**src/rtl/input_conditioner_pkg.sv**
```systemverilog
`default_nettype none
// ============================================================================
// Module   : input_conditioner_pkg
// Brief    : Shared state encoding, default debounce length and width helper
//            for the input conditioner.
// Revision : 1.0 - initial release
// ============================================================================
package input_conditioner_pkg;

    localparam int DEFAULT_DEBOUNCE_CYCLES = 50000;

    typedef enum logic [1:0] {
        IDLE_LOW  = 2'b00,
        WAIT_HIGH = 2'b01,
        IDLE_HIGH = 2'b10,
        WAIT_LOW  = 2'b11
    } state_e;

    // A single-cycle debounce still needs a one-bit counter.
    function automatic int cnt_width(input int n);
        return (n <= 1) ? 1 : $clog2(n);
    endfunction

endpackage
`default_nettype wire

```
**src/rtl/input_conditioner_sync2.sv**
```systemverilog
`default_nettype none
// ============================================================================
// Module   : input_conditioner_sync2
// Brief    : Two-flop synchronizer bringing an asynchronous line into clk.
// Revision : 1.0 - initial release
// ============================================================================
module input_conditioner_sync2 (
    input  logic clk,
    input  logic reset,
    input  logic d,
    output logic q
);

    logic meta_q;

    always_ff @(posedge clk or posedge reset) begin
        if (reset) begin
            meta_q <= 1'b0;
            q      <= 1'b0;
        end else begin
            meta_q <= d;
            q      <= meta_q;
        end
    end

endmodule
`default_nettype wire

```
**src/rtl/input_conditioner.sv**
```systemverilog
`default_nettype none
// ============================================================================
// Module   : input_conditioner
// Brief    : Synchronizes and debounces a raw button line, producing a clean
//            level and a one-cycle pulse on each accepted press.
//            Define INPUT_INVERT_EN for active-low keys.
// Revision : 1.0 - initial release
// ============================================================================
module input_conditioner
    import input_conditioner_pkg::*;
#(
    parameter int DEBOUNCE_CYCLES = DEFAULT_DEBOUNCE_CYCLES
) (
    input  logic clk,
    input  logic reset,
    input  logic raw_in,
    output logic level,
    output logic insig
);

    localparam int             CNT_W   = cnt_width(DEBOUNCE_CYCLES);
    localparam logic [CNT_W-1:0] CNT_MAX = CNT_W'(DEBOUNCE_CYCLES - 1);

    logic             raw_cond;
    logic             sync_q;
    state_e           state_q;
    logic [CNT_W-1:0] cnt_q;
    logic             level_q;
    logic             insig_q;

`ifdef INPUT_INVERT_EN
    assign raw_cond = ~raw_in;
`else
    assign raw_cond = raw_in;
`endif

    input_conditioner_sync2 u_sync (
        .clk   (clk),
        .reset (reset),
        .d     (raw_cond),
        .q     (sync_q)
    );

    // The pulse is only ever raised on the WAIT_HIGH -> IDLE_HIGH edge, so
    // clearing it by default everywhere else yields exactly one cycle.
    always_ff @(posedge clk or posedge reset) begin
        if (reset) begin
            state_q <= IDLE_LOW;
            cnt_q   <= '0;
            level_q <= 1'b0;
            insig_q <= 1'b0;
        end else begin
            insig_q <= 1'b0;
            case (state_q)
                IDLE_LOW: begin
                    if (sync_q) begin
                        state_q <= WAIT_HIGH;
                        cnt_q   <= '0;
                    end
                end
                WAIT_HIGH: begin
                    if (!sync_q) begin
                        state_q <= IDLE_LOW;
                        cnt_q   <= '0;
                    end else if (cnt_q == CNT_MAX) begin
                        state_q <= IDLE_HIGH;
                        cnt_q   <= '0;
                        level_q <= 1'b1;
                        insig_q <= 1'b1;
                    end else begin
                        cnt_q <= cnt_q + 1'b1;
                    end
                end
                IDLE_HIGH: begin
                    if (!sync_q) begin
                        state_q <= WAIT_LOW;
                        cnt_q   <= '0;
                    end
                end
                WAIT_LOW: begin
                    if (sync_q) begin
                        state_q <= IDLE_HIGH;
                        cnt_q   <= '0;
                    end else if (cnt_q == CNT_MAX) begin
                        state_q <= IDLE_LOW;
                        cnt_q   <= '0;
                        level_q <= 1'b0;
                    end else begin
                        cnt_q <= cnt_q + 1'b1;
                    end
                end
                default: begin
                    state_q <= IDLE_LOW;
                    cnt_q   <= '0;
                end
            endcase
        end
    end

    assign level = level_q;
    assign insig = insig_q;

endmodule
`default_nettype wire

```
**config.mk**
```make
export PLATFORM = asap7
export DESIGN_NAME = input_conditioner
export DESIGN_NICKNAME = d
export VERILOG_FILES = /design/src/rtl/input_conditioner_pkg.sv /design/src/rtl/input_conditioner_sync2.sv /design/src/rtl/input_conditioner.sv
export SDC_FILE = /design/constraint.sdc
export NUM_CORES = 1
export LEC_CHECK = 0
export BUFFER_PORTS_ARGS = -buffer_cell BUFx4_ASAP7_75t_R
export CORE_UTILIZATION = 60
export CORNER = WC
export CTS_BUF_LIST = BUFx8_ASAP7_75t_R
export DETAILED_ROUTE_END_ITERATION = 10
export GPL_TIMING_DRIVEN = 0
export PLACE_DENSITY_LB_ADDON = 0.05
export SYNTH_ARGS = -nofsm -noshare
export SYNTH_HDL_FRONTEND = slang
export SYNTH_HIERARCHICAL = 1
export SYNTH_MINIMUM_KEEP_SIZE = 0
export SYNTH_SLANG_ARGS = --single-unit
export TNS_END_PERCENT = 1
```
**constraint.sdc**
```tcl
# times in ps, capacitances in fF
create_clock -name clk -period 605 [get_ports clk]
set_input_delay 0 -clock clk [delete_from_list [all_inputs] [get_ports clk]]
set_output_delay 0 -clock clk [all_outputs]
set_load 3 [all_outputs]
```
==> results of run 1 <==
[power by group]
group          total [mW]  internal, mW  switching (mW)
Sequential         0.0209        0.0202        0.000588
Combinational     0.00619       0.00236         0.00367
Clock              0.0277        0.0175          0.0102
[cell type report]
cell class,count,area share (%)
buffer,6,2.767
tap,40,5.398
inverter,23,5.061
clock buffer,4,3.239
tie,22,4.453
sequential,22,38.60
multi-input combinational,82,37.25
timing repair buffer,8,3.239
[synthesized netlist by cell type (all sizes together) (2+ instances only)]
cell / instances
INV: 23
DFFASRHQN: 22
AO21: 21
AND3: 9
OR3: 8
OA21: 7
BUF: 6
NOR2: 6
AND4: 5
NAND2: 5
OR4: 4
OR2: 3
OR5: 2
TIEHI: 2
[critical path, delay by kind of cell (launching register included)]
family	cells	cell delay [ps]
AOI/OAI and AO/OA	3	128
buffers and inverters	2	82
DFF	1	118
and+or+nand+nor	2	160
[routing by layer]
metal	vias up	GRT usage [%]
M1	501	-
M2	676	13.75
M3	74	14.85
M4	7	1.740
M5	0	1.778
M6	0	0
M7	-	0
[stage by stage]
stage / setup WS, ps / total power, mW
final: 108.4 / 0.05478
after global routing: 94.57 / 0.05619
after CTS: 109.8 / 0.05490
after detailed placement: 113.2 / 0.02711
after global placement: 116.2 / 0.02703
after floorplan: 139.7 / 0.02617
[flip-flops by register name (all words and copies together) (netlist names)]
register and cells:
u_sync/meta_q 1, cnt_q 16, state_q 2, insig 1
level 1, u_sync/q 1
[path summary, 6_finish.rpt]
path,slack (ps),startpoint,end,cells past startpoint
worst max-delay path,108,cnt_q[0]$_DFFE_PP0P_,cnt_q[7]$_DFFE_PP0P_,7
worst min-delay path,2,raw_in,u_sync/meta_q$_DFF_PP0_,3
worst max register to register,108,cnt_q[0]$_DFFE_PP0P_,cnt_q[7]$_DFFE_PP0P_,7
worst min register to register,79,u_sync/meta_q$_DFF_PP0_,u_sync/q$_DFF_PP0_,1
max in group asynchronous,518,reset,cnt_q[4]$_DFFE_PP0P_,3
min in group asynchronous,4,reset,u_sync/q$_DFF_PP0_,4
[cells by family after synthesis]
family,count (synthesis),synth area share [%]
xor gates and xnor gates,2,1.766
other,2,0.4815
buffers and inverters,29,9.310
and+or+nand+nor,44,22.63
DFF,22,45.91
AOI/OAI and AO/OA,36,19.90
[repair_timing]
item,in CTS,in global routing
hold buffers,4,0
endpoints found under the hold margin,3,0
setup buffers,0,0
==> summary.md, run 1 <==
| Metric | Value |
|---|---|
| Max incr delay on CP | `118 ps` |
| Finished Layout Cells | `207` |
| Yosys cell types | `29` |
| Core Region | `29.45 µm²` |
| Detail Route M4 WL | `28 µm` |
| Critical Path AT | `554 ps` |
| Die area | `56.28 µm²` |
| Routed wl M3 | `153 µm` |
| Unrepaired setup endpoints after global routing | `no` |
| Tcrit/Tclk final | `82.08%` |
| Multi-input gate area | `8.048 µm²` |
| Slew HR | `22.21%` |
| Max cap viols | `0` |
| Initial Util | `61.68%` |
| Endpoints failing hold | `0` |
| Post-route M2 wirelength | `103 µm` |
| Syn Inst Count | `135` |
| FILL cells | `135` |
| FMAX | `2014 MHz` |
| CP Class | `flip-flop to flip-flop` |
| Final slew viol count | `0` |
| Post-Layout Inst Area | `21.61 µm²` |
| Row count | `20` |
| Sequential area share after synthesis | `45.91%` |
| Final Setup Violations | `0` |
| Status | `completed` |
| Mean number of vias per cell | `6.077` |
| Ys flop type | `DFFASRHQNx1` |
| Worst Tran Pin Value | `248.9 ps` |
| Detailed-route DRC error count | `0` |
| Worst path slowest cell | `DFFASRHQNx1` |
| Ys Warns | `33` |
| Share of cells above drive strength 1 | `20.96%` |
| Leakage | `213.6 nW` |
| CTS tree | `done` |
| Wirelength per Cell | `1.396 µm` |
| Worst Path Required | `662 ps` |
| 1st-iter DRT viols | `39` |
| Vias in the first global route | `1,192` |
| Drt pass-1 iters | `3` |
| Sequence of cells on the critical path | `OR4x1 -> BUFx6f -> OR5x1 -> OA21x2 -> BUFx3 -> AO21x1 -> AO21x1` |
| Routed vias | `1,258` |
| Syn_area_per_cell | `0.1346 µm²` |
| Post-synthesis instance area | `18.17 µm²` |
| # diodes | `0` |
| Async SR Flop Fraction | `100.0%` |
| Hold Crit Class | `input pin to flip-flop` |
| Most frequent cells in the layout | `DFFASRHQNx1, TIEHIx1, AO21x1` |
| DPL Wire Length | `215.5 µm` |
| #FFs+latches synth | `22` |
| Endpoint type of the worst setup path | `flip-flop` |
| Post-route ant nets | `0` |
| First-pass GRT wire length | `501 µm` |
| # IOs | `5` |
| Post-route setup TNS | `0 ps` |
| H-tree levels | `1` |
| Final worst path period need | `496.6 ps` |
| CTS Buf Count | `3` |
| Highest routed layer | `M5` |
| Total wire length | `289 µm` |
| Max Root-Sink Buffers | `2` |
| I/O Buffers | `4` |
| Total gr overflow | `0` |
| Crit Path Max Fanout | `10` |
| Die Height | `7.502 µm` |
| Pwr/cell area | `2535 mW/mm²` |
| Top cell type by total area after synthesis | `DFFASRHQNx1` |
| Synth-to-Final Area Change | `18.94%` |
| Top post-synthesis cells by area | `DFFASRHQNx1, AO21x1, INVx1` |
| Clock Sinks | `22` |
| Crit path top cell by count | `AO21x1` |
| Core Util, Final | `73.37%` |
| Top-area cell type share of the netlist area | `45.91%` |
| Critical Path Source Type | `flip-flop` |
| Die width | `7.502 µm` |
| Register Area | `8.340 µm²` |
| Gr usage total | `6.642%` |
| Final Wtd Congestion | `0.5059` |
| Placed inst area | `20.62 µm²` |
| Worst VDD drop | `1.863 mV` |
| Resized cells post-CTS | `0` |
| CTS root buffer | `BUFx8` |
| Skew-Pair Late Insertion Delay | `64 ps` |
| Clock transition at path regs | `23 ps` |
| Final nets | `171` |
| Layout Skew | `2.803 ps` |
| Hold WS | `2.355 ps` |
| Placed instance count | `199` |
| Largest net degree at the start of global routing | `21` |
No activity file was read; power rests on OpenSTA's default activity.
==> run 2: changes to the inputs <==
--- a/config.mk
+++ b/config.mk
@@ -5,8 +5,9 @@
 export SDC_FILE = /design/constraint.sdc
 export NUM_CORES = 1
 export LEC_CHECK = 0
+export ABC_AREA = 1
 export BUFFER_PORTS_ARGS = -buffer_cell BUFx4_ASAP7_75t_R
-export CORE_UTILIZATION = 60
+export CORE_UTILIZATION = 57
 export CORNER = WC
 export CTS_BUF_LIST = BUFx8_ASAP7_75t_R
 export DETAILED_ROUTE_END_ITERATION = 10
==> constraint.sdc (replaced) <==
# times in ps, capacitances in fF
create_clock -name clk -period 415 [get_ports clk]
set_input_delay 0 -clock clk [delete_from_list [all_inputs] [get_ports clk]]
set_output_delay 0 -clock clk [all_outputs]
set_load 3 [all_outputs]
==> summary.md, run 2 <==
| Metric | Value |
|---|---|
| Status | `completed` |
| Wirelength per Cell | `1.338 µm (-4.2%)` |
| Top-count cell post-synth | `NAND2x1` |
| I/O Buffers | `4 (unchanged)` |
| CP Class | `flip-flop to flip-flop` |
| Layout Skew | `2.888 ps (+0.08502 ps)` |
| Detail Route M4 WL | `20 µm (-29%)` |
| Ys Warns | `33 (unchanged)` |
| Skew-Pair Late Insertion Delay | `64 ps (about the same)` |
| Top post-synthesis cells by count | `NAND2x1, DFFASRHQNx1, INVx1` |
| Clock transition at path regs | `24 ps (about the same)` |
| Critical Path AT | `427 ps (-127 ps)` |
| Max Root-Sink Buffers | `2 (unchanged)` |
| Post-Layout Inst Area | `23.59 µm² (+9.2%)` |
| Pwr/cell area | `4591 mW/mm² (+81%)` |
| Synth-to-Final Area Change | `18.53%` |
| Register bank with the most flops | `cnt_q` |
| Critical Path Source Type | `flip-flop` |
| Mean number of vias per cell | `5.769 (-5.1%)` |
| DPL Wire Length | `228.6 µm (+6.1%)` |
| Total wire length | `301 µm (+4.2%)` |
| Slew HR | `18.07% (-4.1 points)` |
| Share of cells above drive strength 1 | `24.04% (+3.1 points)` |
| Final slew viol count | `0 (unchanged)` |
| Vias in the first global route | `1,165 (-2.3%)` |
| CTS Buf Count | `3 (unchanged)` |
| Routed vias | `1,298 (+3.2%)` |
| Drt pass-1 iters | `2 (-1)` |
| Die Height | `7.908 µm (+5.4%)` |
| Final Wtd Congestion | `0.4929 (-2.6%)` |
| Worst path bufs/invs | `0 (-2)` |
| Die area | `62.54 µm² (+11%)` |
| Post-route M2 wirelength | `124 µm (+20%)` |
| Core Region | `33.07 µm² (+12%)` |
| Die width | `7.908 µm (+5.4%)` |
| Row count | `21 (+5.0%)` |
| Setup WS pre-CTS | `0.3104 ps (-112.9 ps)` |
| Unrepaired setup endpoints after global routing | `no` |
| Top Registers | `cnt_q x16, state_q x2` |
| Sequential area share after synthesis | `41.90% (-4.0 points)` |
| Detailed-route DRC error count | `0 (unchanged)` |
| Gr usage total | `6.596% (-0.046 points)` |
| Syn Inst Count | `148 (+9.6%)` |
| CTS tree | `done` |
| Worst VDD drop | `3.659 mV (+96%)` |
| Tcrit/Tclk final | `95.39% (+13 points)` |
| Most frequent cells in the layout | `NAND2x1, DFFASRHQNx1, TIEHIx1` |
| Worst path slowest cell | `DFFASRHQNx1` |
| Worst Tran Pin Value | `262.2 ps (+13.23 ps)` |
| Placed instance count | `214 (+7.5%)` |
| Critical Path Start | `cnt_q[0]$_DFFE_PP0P_` |
| Power, Total | `0.1083 mW (+98%)` |
| Post-route setup slack | `19.13 ps (-89.28 ps)` |
| Hold WS | `1.349 ps (-1.006 ps)` |
| Final nets | `187 (+9.4%)` |
| Commonest non-fill, non-tap cell in the layout | `NAND2x1` |
| Finished Layout Cells | `225 (+8.7%)` |
| Sequence of cells on the critical path | `NOR2x2 -> NAND2x2 -> NOR2x1 -> NAND2x1 -> XOR2x2 -> OAI22x1` |
| Max cap viols | `0 (unchanged)` |
| Endpoints failing hold | `0 (unchanged)` |
| Core Util, Final | `71.34% (-2.0 points)` |
| Worst Path Required | `446 ps (-216 ps)` |
| Final Setup Violations | `0 (unchanged)` |
| Endpoint type of the worst setup path | `flip-flop` |
| First-pass GRT wire length | `513 µm (+2.4%)` |
| Top post-synthesis cells by area | `DFFASRHQNx1, NAND2x1, NOR2x1` |
| # diodes | `0 (unchanged)` |
| CTS root buffer | `BUFx8` |
| Top Family by Delay on Critical Path | `simple AND/OR/NAND/NOR gates` |
| Post-route ant nets | `0 (unchanged)` |
| Initial Util | `60.19% (-1.5 points)` |
| Ys flop type | `DFFASRHQNx1` |
| RR Startpoint | `cnt_q[0]$_DFFE_PP0P_` |
| Final worst path period need | `395.9 ps (-100.7 ps)` |
| Yosys cell types | `25 (-14%)` |
| Top cell type by total area after synthesis | `DFFASRHQNx1` |
| Hold Crit Class | `input pin to asynchronous set/reset pin` |
| Clock Sinks | `22 (unchanged)` |
| Post-synthesis instance area | `19.90 µm² (+9.6%)` |
| Leakage | `240.3 nW (+12%)` |
| 1st-iter DRT viols | `24 (-38%)` |
| # IOs | `5 (unchanged)` |
| FMAX | `2526 MHz (+25%)` |
| Largest register FFs | `16 (unchanged)` |
| H-tree levels | `1 (unchanged)` |
| Post-route setup TNS | `0 ps (unchanged)` |
| Largest net degree at the start of global routing | `21 (unchanged)` |
| Syn_area_per_cell | `0.1345 µm² (about the same)` |
| Placed inst area | `22.41 µm² (+8.7%)` |
| Top-area cell type share of the netlist area | `41.90% (-4.0 points)` |
| Crit Path Max Fanout | `6 (-4)` |
| #FFs+latches synth | `22 (unchanged)` |
| Total gr overflow | `0 (unchanged)` |
| FILL cells | `172 (+27%)` |
| Max incr delay on CP | `113 ps (-5 ps)` |
| Routed wl M3 | `153 µm (unchanged)` |
| Async SR Flop Fraction | `100.0% (unchanged)` |
## run 2: power by group
part	switching [mW]	internal, mW
sequential	0.00550	0.0358
clock	0.0157	0.0201
combinational	0.0190	0.0120
total	0.0402	0.0678
## run 2: layout make-up
class / count / area, µm² / share of cell area [%]
Inverter: 22 / 1.064 / 4.512
Clock buffer: 3 / 0.5249 / 2.225
Sequential cell: 22 / 8.340 / 35.35
Timing Repair Buffer: 11 / 0.9914 / 4.203
Multi-Input combinational cell: 98 / 10.12 / 42.89
Tie cell: 22 / 0.9623 / 4.079
Tap cell: 42 / 1.225 / 5.192
Clock inverter: 1 / 0.07290 / 0.3090
Buffer: 4 / 0.2916 / 1.236
## run 2: cell families (layout without fill, tap and decap cells)
family / after synthesis / in the layout / share of synthesized area (%)
AOI/OAI and AO/OA: 30 / 30 / 17.00
buffers and inverters: 26 / 41 / 6.813
xor gates and xnor gates: 6 / 6 / 4.835
other: 2 / 22 / 0.4396
DFF: 22 / 22 / 41.90
and+or+nand+nor: 62 / 62 / 29.01
## run 2: layer usage
layer | up-vias | track usage [%] | part of all wire (%)
M4 | 10 | 1.515 | 6.6
M1 | 517 | - | -
M6 | 0 | 0 | 0
M5 | 0 | 1.500 | 1.3
M3 | 45 | 13.69 | 51
M7 | - | 0 | 0
M2 | 726 | 15.49 | 41
## run 2: worst paths after layout
path                            cells past startpoint                       to  slack, ps
worst max-delay path                                6     cnt_q[9]$_DFFE_PP0P_         19
worst max register to register                      6     cnt_q[9]$_DFFE_PP0P_         19
worst min register to register                      1       u_sync/q$_DFF_PP0_         75
max in group asynchronous                           3    cnt_q[11]$_DFFE_PP0P_        325
min in group clk                                    4  u_sync/meta_q$_DFF_PP0_         27
worst min-delay path                                4  u_sync/meta_q$_DFF_PP0_          1
## run 2: repair_timing
item | 4_1_cts | 5_1_grt
gates resized for setup | 0 | 0
hold buffers | 5 | 0
setup buffers | 1 | 1
endpoints found under the setup margin | 1 | 2
pin swaps | 1 | 0
endpoints found under the hold margin | 3 | 0
## run 2: tightest hold or removal path: cells and delay by family
family	cells	cell delay, ps
buf+inv	4	102
==> run 3: changes to the inputs <==
--- a/config.mk
+++ b/config.mk
@@ -7,6 +7,7 @@
 export LEC_CHECK = 0
 export ABC_AREA = 1
 export BUFFER_PORTS_ARGS = -buffer_cell BUFx4_ASAP7_75t_R
+export CORE_ASPECT_RATIO = 1.25
 export CORE_UTILIZATION = 57
 export CORNER = WC
 export CTS_BUF_LIST = BUFx8_ASAP7_75t_R
==> summary.md, run 3 (synthesis gave the netlist of run 2 again) <==
| Metric | Value |
|---|---|
| Clock Sinks | `22 (unchanged)` |
| Worst r2r path cells | `6 (unchanged)` |
| Most frequent cells in the layout | `NAND2x1, DFFASRHQNx1, TIEHIx1` |
| CTS Buf Count | `3 (unchanged)` |
| Worst path slowest cell | `DFFASRHQNx1` |
| Critical Path AT | `420 ps (-7 ps)` |
| Max incr delay on CP | `111 ps (about the same)` |
| Initial Util | `58.64% (-1.6 points)` |
| Commonest non-fill, non-tap cell in the layout | `NAND2x1` |
| Leakage | `241.6 nW (+0.55%)` |
| Sequence of cells on the critical path | `NOR2x2 -> NAND2x2 -> NOR2x1 -> NAND2x1 -> XOR2x2 -> OAI22x1` |
| Die width | `7.285 µm (-7.9%)` |
| Terminus of the critical flop-to-flop path | `cnt_q[9]$_DFFE_PP0P_` |
| Core Util, Final | `70.32% (-1.0 points)` |
| Endpoints failing hold | `0 (unchanged)` |
| H-tree levels | `1 (unchanged)` |
| Max cap viols | `0 (unchanged)` |
| Critical Path Source Type | `flip-flop` |
| Post-route M2 wirelength | `114 µm (-8.1%)` |
| RR Startpoint | `cnt_q[1]$_DFFE_PP0P_` |
| Unrepaired setup endpoints after global routing | `no` |
| Largest net degree at the start of global routing | `21 (unchanged)` |
| Setup WS pre-CTS | `-6.059 ps (-6.370 ps)` |
| Routed wl M3 | `165 µm (+7.8%)` |
| Tcrit/Tclk final | `93.84% (-1.5 points)` |
| Endpoint type of the worst setup path | `flip-flop` |
| Reg2Reg Setup Slack | `26 ps (+6 ps)` |
| Final Wtd Congestion | `0.5041 (+2.3%)` |
| Top Family by Delay on Critical Path | `simple AND/OR/NAND/NOR gates` |
| Worst Path Required | `445 ps (about the same)` |
| Critical path depth in cells | `6 (unchanged)` |
| 1st-iter DRT viols | `38 (+58%)` |
| Routed vias | `1,310 (+0.92%)` |
| Mean number of vias per cell | `5.622 (-2.5%)` |
| Vias in the first global route | `1,276 (+9.5%)` |
| Pwr/cell area | `4599 mW/mm² (+0.19%)` |
| Resized cells post-CTS | `0 (unchanged)` |
| Die area | `62.69 µm² (+0.25%)` |
| Detailed-route DRC error count | `0 (unchanged)` |
| First-pass GRT wire length | `546 µm (+6.4%)` |
| Status | `completed` |
| Slew HR | `19.42% (+1.3 points)` |
| Gr usage total | `6.750% (+0.15 points)` |
| Layout Skew | `3.610 ps (+0.7224 ps)` |
| Synth-to-Final Area Change | `19.93%` |
| Row count | `24 (+14%)` |
| Placed instance count | `220 (+2.8%)` |
| CP Class | `flip-flop to flip-flop` |
| Post-route ant nets | `0 (unchanged)` |
| Total gr overflow | `0 (unchanged)` |
| Wirelength per Cell | `1.305 µm (-2.5%)` |
| Final Setup Violations | `0 (unchanged)` |
| Final worst path period need | `389.4 ps (-6.422 ps)` |
| Detail Route M4 WL | `15 µm (-25%)` |
| DPL Wire Length | `227.9 µm (-0.31%)` |
| Max Root-Sink Buffers | `2 (unchanged)` |
| Worst Tran Pin Value | `257.9 ps (-4.306 ps)` |
| Top Registers | `cnt_q x16, state_q x2` |
| Drt pass-1 iters | `3 (+1)` |
| CTS tree | `done` |
| Largest register FFs | `16 (unchanged)` |
| Critical Path Start | `cnt_q[1]$_DFFE_PP0P_` |
| Post-route setup slack | `25.56 ps (+6.422 ps)` |
| FILL cells | `200 (+16%)` |
| I/O Buffers | `4 (unchanged)` |
| Clock transition at path regs | `25 ps (+2 ps)` |
| Final slew viol count | `0 (unchanged)` |
| # IOs | `5 (unchanged)` |
| Register bank with the most flops | `cnt_q` |
| FMAX | `2568 MHz (+1.6%)` |
| Worst path bufs/invs | `0 (unchanged)` |
| Crit path to | `cnt_q[9]$_DFFE_PP0P_` |
| CTS root buffer | `BUFx8` |
| Skew-Pair Late Insertion Delay | `66 ps (+2 ps)` |
| Crit Path Max Fanout | `6 (unchanged)` |
| Worst VDD drop | `2.875 mV (-21%)` |
| Total wire length | `304 µm (+1.0%)` |
| Post-route setup TNS | `0 ps (unchanged)` |
| Final nets | `189 (+1.1%)` |
| Core Region | `33.94 µm² (+2.6%)` |
| Finished Layout Cells | `233 (+3.6%)` |
| # diodes | `0 (unchanged)` |
| Hold Crit Class | `input pin to asynchronous set/reset pin` |
| Die Height | `8.606 µm (+8.8%)` |
| Share of cells above drive strength 1 | `24.86% (+0.82 points)` |
run 3: cell count changes in the layout (fill, tap and decap cells not counted), sizes merged:
cell,before,now
BUF,18,20
run 3: power by group:
| group | leakage (nW) | internal (mW) | switching, mW |
|---|---|---|---|
| Sequential | 42.1 | 0.0358 | 0.00505 |
| Clock | 11.0 | 0.0201 | 0.0164 |
| Combinational | 189 | 0.0126 | 0.0197 |
| Total | 242 | 0.0684 | 0.0411 |
run 3: metrics by stage:
stage	hold slack, ps	cell area, µm²	power, mW
finish	0.4524	23.87	0.1098
global route	2.299	23.87	0.1132
CTS	0.3066	23.79	0.1092
detailed placement	18.25	22.58	0.07006
global placement	17.80	22.58	0.06951
floorplan	-23.43	20.78	0.06589
run 3: worst min-delay path by stage:
stage          startpoint  slack, ps  depth (start not counted)                 endpoint
2_1_floorplan       reset        -23                          1  u_sync/meta_q$_DFF_PP0_
3_3_place_gp        reset         18                          2  u_sync/meta_q$_DFF_PP0_
3_5_place_dp        reset         18                          2  u_sync/meta_q$_DFF_PP0_
4_1_cts             reset        0.3                          4  u_sync/meta_q$_DFF_PP0_
5_1_grt             reset          2                          4       u_sync/q$_DFF_PP0_
6_report            reset        0.5                          4       u_sync/q$_DFF_PP0_
run 3: cell type report:
class                      count  area [µm²]  area share [%]
buffer                         4      0.2916           1.222
multi-input combinational     98       10.12           42.39
clock inverter                 1     0.07290          0.3054
tap                           48       1.400           5.864
inverter                      22       1.064           4.459
timing repair buffer          13       1.094           4.582
clock buffer                   3      0.5249           2.199
tie                           22      0.9623           4.032
sequential                    22       8.340           34.94
run 3: repair_timing:
action	in CTS	in global routing
endpoints found under the hold margin	3	0
pin swaps	1	0
setup endpoints to repair	1	5
hold buffers	5	0
setup buffers	3	1
run 3: layer usage:
metal | GRT usage (%) | part of all wire (%) | vias to the layer above
M3 | 13.66 | 54 | 44
M5 | 2.285 | 2.6 | 0
M4 | 1.519 | 4.9 | 12
M6 | 0 | 0 | 0
M7 | 0 | 0 | -
M1 | - | - | 521
M2 | 15.30 | 38 | 733
run 3: worst register-to-register path, delay by kind of cell, from the launching register on:
kind	cells	stage delay [ps]
AND/OR/NAND/NOR	4	175
AO/OA/AOI/OAI	1	20
flip-flops	1	111
XOR/XNOR	1	48
